===== config.mk =====
export PLATFORM = ihp-sg13g2
export DESIGN_NAME = dbgi2c_port_arb
export DESIGN_NICKNAME = d
export VERILOG_FILES = /design/src/rtl/dbgi2c_port_arb.sv
export SDC_FILE = /design/constraint.sdc
export NUM_CORES = 1
export LEC_CHECK = 0
export ABC_AREA = 0
export BUFFER_PORTS_ARGS = -buffer_cell sg13g2_buf_2
export CAP_MARGIN = 20
export CORE_ASPECT_RATIO = 1.5
export CORE_MARGIN = 24
export CORE_UTILIZATION = 50
export DETAILED_ROUTE_END_ITERATION = 12
export GPL_ROUTABILITY_DRIVEN = 0
export MAX_ROUTING_LAYER = Metal4
export PLACE_DENSITY = 0.73
export SLEW_MARGIN = 10
export SYNTH_ARGS = -nofsm -noshare
export SYNTH_HDL_FRONTEND = slang
export SYNTH_SLANG_ARGS = --single-unit

===== constraint.sdc =====
create_clock -name clk -period 1.7 [get_ports clk]
set_clock_uncertainty 0.15 [all_clocks]
set_input_delay 0.255 -clock clk [delete_from_list [all_inputs] [get_ports clk]]
set_output_delay 0.255 -clock clk [all_outputs]
set_load 0.01 [all_outputs]

===== src/rtl/dbgi2c_port_arb.sv =====
// Debug-I2C port arbiter: filters every candidate SCL/SDA pair, locks the internal
// slave onto the first pair that shows a START, and releases it after STOP+hold or a stuck bus.
module dbgi2c_port_arb #(
  parameter int NPAIR = 5,
  parameter int TO_W  = 16
) (
  input  logic             clk,
  input  logic             rstz,
  input  logic [NPAIR-1:0] i_en,
  input  logic [NPAIR-1:0] i_scl,
  input  logic [NPAIR-1:0] i_sda,
  input  logic             i_slv_sda_oe,
  input  logic [TO_W-1:0]  i_to_lim,
  output logic             o_scl,
  output logic             o_sda,
  output logic [NPAIR-1:0] o_sda_oe,
  output logic [2:0]       o_sel,
  output logic             o_lock,
  output logic             o_conflict
);

  typedef enum logic [1:0] {S_IDLE, S_LOCK, S_HOLD} state_t;

  logic [NPAIR-1:0] scl_s1_q, scl_s2_q, scl_h1_q, scl_h2_q, scl_filt_q, scl_prev_q;
  logic [NPAIR-1:0] sda_s1_q, sda_s2_q, sda_h1_q, sda_h2_q, sda_filt_q, sda_prev_q;
  logic [NPAIR-1:0] start, stop;
  logic [NPAIR-1:0] oe_d, oe_q;
  logic [TO_W-1:0]  cnt_d, cnt_q, cnt_inc;
  logic [2:0]       sel_d, sel_q, first_idx;
  logic             multi_start, act, timeout_hit, locked_d;
  logic             scl_out_d, scl_out_q, sda_out_d, sda_out_q, conflict_d, conflict_q;
  state_t           state_d, state_q;

  // Everything resets to the idle-bus level so no false edge follows reset.
  always_ff @(posedge clk or negedge rstz) begin
    if (!rstz) begin
      scl_s1_q   <= '1;
      scl_s2_q   <= '1;
      scl_h1_q   <= '1;
      scl_h2_q   <= '1;
      scl_filt_q <= '1;
      scl_prev_q <= '1;
      sda_s1_q   <= '1;
      sda_s2_q   <= '1;
      sda_h1_q   <= '1;
      sda_h2_q   <= '1;
      sda_filt_q <= '1;
      sda_prev_q <= '1;
    end else begin
      scl_s1_q   <= i_scl;
      scl_s2_q   <= scl_s1_q;
      scl_h1_q   <= scl_s2_q;
      scl_h2_q   <= scl_h1_q;
      scl_filt_q <= (scl_s2_q & scl_h1_q) | (scl_s2_q & scl_h2_q) | (scl_h1_q & scl_h2_q);
      scl_prev_q <= scl_filt_q;
      sda_s1_q   <= i_sda;
      sda_s2_q   <= sda_s1_q;
      sda_h1_q   <= sda_s2_q;
      sda_h2_q   <= sda_h1_q;
      sda_filt_q <= (sda_s2_q & sda_h1_q) | (sda_s2_q & sda_h2_q) | (sda_h1_q & sda_h2_q);
      sda_prev_q <= sda_filt_q;
    end
  end

  assign start = i_en & scl_filt_q & scl_prev_q & sda_prev_q & ~sda_filt_q;
  assign stop  = i_en & scl_filt_q & scl_prev_q & ~sda_prev_q & sda_filt_q;

  // Clearing the lowest set bit leaves something only when several pairs started at once.
  assign multi_start = |(start & (start - {{(NPAIR-1){1'b0}}, 1'b1}));

  always_comb begin
    first_idx = '0;
    for (int k = NPAIR - 1; k >= 0; k--) begin
      if (start[k]) first_idx = 3'(k);
    end
  end

  assign act = (scl_filt_q[sel_q] ^ scl_prev_q[sel_q]) | (sda_filt_q[sel_q] ^ sda_prev_q[sel_q]);
  assign cnt_inc = (cnt_q == {TO_W{1'b1}}) ? cnt_q : cnt_q + TO_W'(1);
  assign timeout_hit = (i_to_lim != '0) && (cnt_inc >= i_to_lim);

  always_comb begin
    state_d    = state_q;
    sel_d      = sel_q;
    cnt_d      = cnt_q;
    conflict_d = 1'b0;
    case (state_q)
      S_IDLE: begin
        cnt_d = '0;
        if (|start) begin
          state_d    = S_LOCK;
          sel_d      = first_idx;
          conflict_d = multi_start;
        end
      end
      S_LOCK: begin
        if (!i_en[sel_q]) begin
          state_d = S_IDLE;
          cnt_d   = '0;
        end else if (stop[sel_q]) begin
          state_d = S_HOLD;
          cnt_d   = '0;
        end else if (act) begin
          cnt_d = '0;
        end else if (timeout_hit) begin
          state_d = S_IDLE;
          cnt_d   = '0;
        end else begin
          cnt_d = cnt_inc;
        end
      end
      S_HOLD: begin
        if (!i_en[sel_q]) begin
          state_d = S_IDLE;
          cnt_d   = '0;
        end else if (start[sel_q]) begin
          state_d = S_LOCK;
          cnt_d   = '0;
        end else if ((i_to_lim == '0) || timeout_hit) begin
          state_d = S_IDLE;
          cnt_d   = '0;
        end else begin
          cnt_d = cnt_inc;
        end
      end
      default: begin
        state_d = S_IDLE;
        cnt_d   = '0;
      end
    endcase
  end

  // Outputs follow the next state so a fresh lock shows the START edge immediately.
  always_comb begin
    locked_d  = (state_d != S_IDLE);
    scl_out_d = locked_d ? scl_filt_q[sel_d] : 1'b1;
    sda_out_d = locked_d ? sda_filt_q[sel_d] : 1'b1;
    oe_d      = '0;
    if ((state_d == S_LOCK) && i_slv_sda_oe) oe_d[sel_d] = 1'b1;
  end

  always_ff @(posedge clk or negedge rstz) begin
    if (!rstz) begin
      state_q    <= S_IDLE;
      sel_q      <= '0;
      cnt_q      <= '0;
      conflict_q <= 1'b0;
      scl_out_q  <= 1'b1;
      sda_out_q  <= 1'b1;
      oe_q       <= '0;
    end else begin
      state_q    <= state_d;
      sel_q      <= sel_d;
      cnt_q      <= cnt_d;
      conflict_q <= conflict_d;
      scl_out_q  <= scl_out_d;
      sda_out_q  <= sda_out_d;
      oe_q       <= oe_d;
    end
  end

  assign o_scl      = scl_out_q;
  assign o_sda      = sda_out_q;
  assign o_sda_oe   = oe_q;
  assign o_sel      = sel_q;
  assign o_lock     = (state_q != S_IDLE);
  assign o_conflict = conflict_q;

endmodule


==> out/metrics.cfg, run 1 <==
[timing]
rsz0062_at_grt = true
tightest_slew_ns = 0.350
finalCritPeriodShare = 1.18
period_needed_ns = 2.01
setup_viol = 25
fmax_ghz = 0.498
hold_viol = 0
timing.final.ws_setup_ns = -0.306
drv_slew = 0
slew_headroom = 0.861
drv_fanout = 1
fin_setup_tns_ns = -6.53

[clock_network]
cts_tree = built
clockRootBuffer = buf_8
cts_buffer_depth = 2
cts_sinks = 89
numCtsBuffers = 17
ctsHtreeMaxLevel = 4
clkLatencyLatePin_ns = 0.29
clk_pin_slew_ns = 0.03

[synthesis]
yosysMostFrequentCell = dfrbpq_1
ys_ff_latch = 89
syn_nets = 535
avgSynthCellArea_um2 = 17.3
synth.yosys.warnings = 1
synth_area_mm2 = 0.00864
syn_inst = 501
synth_largest_area_cell = dfrbpq_1
synthTopCellsByArea = dfrbpq_1, nor2_1, a21oi_1, o21ai_1, mux4_1
synth-main-ff-cell = dfrbpq_1
synth.top_cell.area_share = 0.504
ys_top_cells_by_count = dfrbpq_1, nor2_1, a21oi_1, inv_1, o21ai_1
yosysUniqueCellTypes = 37
synth-seq-area-share = 0.504

[floorplanning]
initial_core_util = 0.521
coreArea_mm2 = 0.0166
top_level_ports = 46
tap_cells = 0
dieArea_mm2 = 0.0325
die-width_um = 155
die_y_um = 209
row_count = 41

[global_route]
grt_pass1_vias = 4361
grt_max_degree = 17
grt_util_all_layers = 0.106
grt_pass1_wl_um = 28500
antenna_found_initial = 0
grt_overflow = 0

[status]
violations = max-fanout violations, negative setup slack
outcome = finished with violations

[pwr]
seqPwrFrac = 0.479
power_mw = 6.45
p_clk_frac = 0.314
p_sw_mw = 1.38
vdd_ir_drop_max_uv = 10100
swShare = 0.214
power_density_mw_per_mm2 = 572
p_leak_nw = 414
combPwrFrac = 0.207
p_int_mw = 5.08

[detailed_routing]
remaining_drc_errors = 0
wirelength_um = 18000
drt_first_iter_violations = 413
wl_per_cell_um = 24.3
viasPerCell = 6.30
vias = 4665
ant_nets = 0
first_pass_iters = 4

[worst_setup_path]
cp_cell_sequence = nand4_1 -> buf_4 -> buf_16 -> nand2b_1 -> nand3_1 -> a221oi_1 -> a21o_1 -> a221oi_1 -> buf_2 -> o21ai_1 -> a21oi_2 -> buf_8 -> nor2b_2
slowest_stage = a221oi_1
reg2reg_slack_ns = -0.31
rr_worst_depth = 13
cp_max_fo = 8
crit_required_ns = 1.70
end_kind = flop
cp-start-kind = flop
max_stage_delay_ns = 0.22
cp_common_cell = a221oi_1
worstSetupPathType = reg -> reg
critPathTopFamily = compound AO/OA/AOI/OAI gates
critPathBufInv = 4
r2r_start = cnt_q[0]$_DFF_PN0_
reg2reg_to = cnt_q[0]$_DFF_PN0_
arrival_ns = 2.01

[final_layout]
area_growth_pct = 30.6
largest_reg_flops = 16
nFillCells = 769
largest_register = cnt_q
layout.nets = 769
final_layout_size_suffix_gt1_frac = 0.169
final_area_mm2 = 0.0113
antennaDiodeCount = 0

[run]
max_cap_violations = 0

[placement]
dp_hpwl_um = 14200
placed_cell_area_mm2 = 0.00998
port_buffers = 45

[worst_hold_path]
hold_end = sda_s2_q[4]$_DFF_PN1_
hold_start = sda_s1_q[4]$_DFF_PN1_
hold_path_class = reg -> reg
worstHoldPathCells = 0

## worst reg2reg max path, stage by stage, from the launching register on
cell and delay (ns):
dfrbpq_2 0.19, nand4_1 0.12, buf_4 0.14, buf_16 0.09
nand2b_1 0.04, nand3_1 0.09, a221oi_1 0.22, a21o_1 0.18
a221oi_1 0.08, buf_2 0.11, o21ai_1 0.12, a21oi_2 0.12
buf_8 0.12, nor2b_2 0.10
## cell families after synthesis
group | count (synthesis) | synth area share
compound gates | 98 | 0.118
xor+xnor | 9 | 0.0151
buf+inv | 64 | 0.0712
flops | 89 | 0.504
mux | 17 | 0.0495
simple gates | 224 | 0.242
## power groups by stage
stage	registers, mW	logic (mW)	clock network (mW)
finish	3.09	1.33	2.03
global route	3.11	1.45	2.14
CTS	3.09	1.31	2.07
detailed placement	3.11	1.23	0
global placement	3.10	1.21	0
floorplan	3.08	0.795	0
## per-layer routing
metal | track usage | vias up | wire (µm)
Metal4 | 0.00519 | 0 | 1710
Metal2 | 0.227 | 2084 | 10200
Metal3 | 0.0899 | 258 | 6110
Metal1 | - | 2323 | -
Metal5 | - | - | 0
## cell usage in the layout, fill, tap and decap left out, types with 6 or more instances in the layout
cell,instances
nor2_1,60
a21oi_1,38
nor2_2,8
nor3_2,7
buf_8,6
and2_1,8
and4_1,7
nand2_1,21
mux2_1,10
a22oi_1,9
nand3_1,15
mux4_1,6
a21o_1,13
nor3_1,7
buf_16,17
xor2_1,6
nor4_2,6
nand3b_1,6
dfrbpq_1,85
nor2b_1,12
buf_1,164
nand4_1,15
nor4_1,10
dlygate4sd3_1,11
and3_1,8
nand2b_1,19
a221oi_1,10
o21ai_1,26
buf_2,63
inv_1,37
## stage by stage
stage | hold slack [ns] | std cells | utilization | worst slack, ns
6_report | 0.0422 | 740 | 0.680 | -0.306
5_1_grt | 0.0527 | 740 | 0.680 | -0.444
4_1_cts | 0.0389 | 736 | 0.676 | -0.271
3_5_place_dp | 0.0342 | 686 | 0.602 | -0.355
3_3_place_gp | 0.0346 | 684 | 0.601 | -0.289
2_1_floorplan | 0.0336 | 501 | - | -0.151
## worst max-delay path by stage
stage / depth (start not counted) / to / slack, ns / from
final: 13 / cnt_q[0]$_DFF_PN0_ / -0.31 / cnt_q[0]$_DFF_PN0_
after floorplan: 12 / o_sda_oe[4]$_DFF_PN0_ / -0.15 / cnt_q[3]$_DFF_PN0_
after global routing: 12 / o_scl$_DFF_PN1_ / -0.44 / cnt_q[0]$_DFF_PN0_
after global placement: 12 / o_scl$_DFF_PN1_ / -0.29 / cnt_q[3]$_DFF_PN0_
after CTS: 12 / o_scl$_DFF_PN1_ / -0.27 / cnt_q[0]$_DFF_PN0_
after detailed placement: 12 / o_scl$_DFF_PN1_ / -0.36 / cnt_q[3]$_DFF_PN0_
## repair_timing
| item | in CTS | in global routing |
|---|---|---|
| pin swaps | 24 | 12 |
| resized for setup | 27 | 9 |
| setup endpoints to repair | 25 | 25 |
| hold endpoints to repair | 11 | 0 |
| setup buffers | 16 | 4 |
| hold buffers | 11 | 0 |
## cell type report
cell class | count | area (µm²) | share of cell area
Multi-Input combinational cell | 348 | 3790 | 0.336
Clock buffer | 17 | 749 | 0.0664
Inverter | 31 | 174 | 0.0154
Timing Repair Buffer | 248 | 2160 | 0.192
Sequential cell | 89 | 4370 | 0.387
Clock inverter | 7 | 38.1 | 0.00338
(Power assumes the default switching activity.)
==> run 2: changes to the inputs <==
Settings changed: REMOVE_ABC_BUFFERS from default to 1.
==> out/metrics.cfg, run 2 (synthesis results as in run 1) <==
[status]
outcome = finished with violations
violations = max-fanout violations, negative setup slack

[worst_setup_path]
end_kind = flop
cp-start-kind = flop
r2r_start = cnt_q[3]$_DFF_PN0_
cp-startpoint = cnt_q[3]$_DFF_PN0_
crit_required_ns = 1.72
worstSetupPathType = reg -> reg
arrival_ns = 2.10
reg2reg_to = cnt_q[13]$_DFF_PN0_
reg2reg_slack_ns = -0.39
cp_max_fo = 8
critical_path.endpoint = cnt_q[13]$_DFF_PN0_
rr_worst_depth = 13

[placement]
port_buffers = 45
dp_hpwl_um = 13500
dp_slack_ns = -0.411

[detailed_routing]
remaining_drc_errors = 0
first_pass_iters = 5
wirelength_um = 17800
wl_metal2_um = 10100
wl_metal4_um = 1450
ant_nets = 0
drt_first_iter_violations = 314
wl_per_cell_um = 24.2
routed.top_layer = Metal4
viasPerCell = 6.17
metal3_length_um = 6250
vias = 4531

[timing]
hold_viol = 0
fmax_ghz = 0.479
timing.final.ws_setup_ns = -0.388
drv_slew = 0
rsz0062_at_grt = true
tightest_slew_ns = 0.289
slew_headroom = 0.885
setup_viol = 25
period_needed_ns = 2.09
fin_setup_tns_ns = -8.38
finalCritPeriodShare = 1.23
drv_fanout = 1

[clock_network]
clk_pin_slew_ns = 0.03
clockRootBuffer = buf_8
cts_sinks = 89
numCtsBuffers = 17
ctsHtreeMaxLevel = 4
clkLatencyLatePin_ns = 0.30
cts_buffer_depth = 2
cts_tree = built

[floorplanning]
tap_cells = 0
top_level_ports = 46
row_count = 41
die_y_um = 209
dieArea_mm2 = 0.0325
coreArea_mm2 = 0.0166
die-width_um = 155
initial_core_util = 0.521

[global_route]
grt_overflow = 0
grt_pass1_wl_um = 28500
grt_util_all_layers = 0.106
grt_max_degree = 17
antenna_found_initial = 0
grt_pass1_vias = 4411

[final_layout]
final_common_cell = buf_1
largest_register = cnt_q
nFillCells = 779
area_growth_pct = 30.5
antennaDiodeCount = 0
layout.nets = 763
final_layout_size_suffix_gt1_frac = 0.180
mostFrequentLayoutCells = buf_1, dfrbpq_1, buf_2
largest_reg_flops = 16

[worst_hold_path]
hold_path_class = in -> async

[pwr]
p_leak_nw = 415
vdd_ir_drop_max_uv = 8900
power_density_mw_per_mm2 = 584

[run]
max_cap_violations = 0

-- run 2: changes by cell type in the layout (fill, tap and decap cells not counted), sizes merged --
cell,before,now
buf,254,248
-- run 2: cell type report --
type	instances	area, µm²	area share
sequential	89	4370	0.388
multi-input combinational	348	3810	0.338
timing repair buffer	242	2130	0.189
clock buffer	17	749	0.0664
inverter	31	174	0.0154
clock inverter	7	38.1	0.00338
-- run 2: metal layers --
layer,vias to the layer above,GRT usage
Metal4,0,0.0104
Metal1,2305,-
Metal3,235,0.0954
Metal2,1991,0.214
Metal5,-,-
-- run 2: what timing repair did --
action | 4_1_cts | 5_1_grt
gates resized for setup | 21 | 21
setup buffers | 21 | 8
hold endpoints to repair | 11 | 0
pin swaps | 29 | 23
hold buffers | 11 | 0
endpoints found under the setup margin | 25 | 25
gates cloned | 0 | 0
-- run 2: worst max-delay path, cell delays in order, from the launching register on --
cell      delay (ns)
dfrbpq_2        0.19
and4_2          0.23
buf_2           0.10
nand4_1         0.16
a22oi_1         0.14
nand3b_1        0.14
a22oi_1         0.16
buf_8           0.12
nand2_2         0.06
o21ai_1         0.14
a21oi_2         0.12
buf_8           0.12
buf_8           0.07
nor3_2          0.05
-- run 2: report_power, final --
group	internal (mW)	switching (mW)	total, mW
Combinational	0.745	0.694	1.44
Sequential	3.00	0.0972	3.10
Clock	1.42	0.635	2.05
-- run 2: worst min path at each step --
stage                                     start  cells past startpoint                     to
final                                      rstz                      1  scl_s1_q[3]$_DFF_PN1_
after floorplan           scl_s1_q[0]$_DFF_PN1_                      0  scl_s2_q[0]$_DFF_PN1_
after global routing                       rstz                      1  scl_s1_q[3]$_DFF_PN1_
after global placement    sda_s1_q[4]$_DFF_PN1_                      0  sda_s2_q[4]$_DFF_PN1_
after detailed placement  sda_s1_q[0]$_DFF_PN1_                      0  sda_s2_q[0]$_DFF_PN1_
after CTS                                  rstz                      1  scl_s1_q[3]$_DFF_PN1_
-- run 2: stage by stage --
step	instances	utilization	hold slack (ns)	instance area [µm²]	total power, mW
after floorplan	468	-	0.0336	8200	3.80
after global placement	673	0.595	0.0339	9870	4.30
after detailed placement	673	0.595	0.0360	9870	4.33
after CTS	728	0.671	0.00605	11100	6.54
after global routing	734	0.680	0.00606	11300	6.85
final	734	0.680	0.0253	11300	6.59
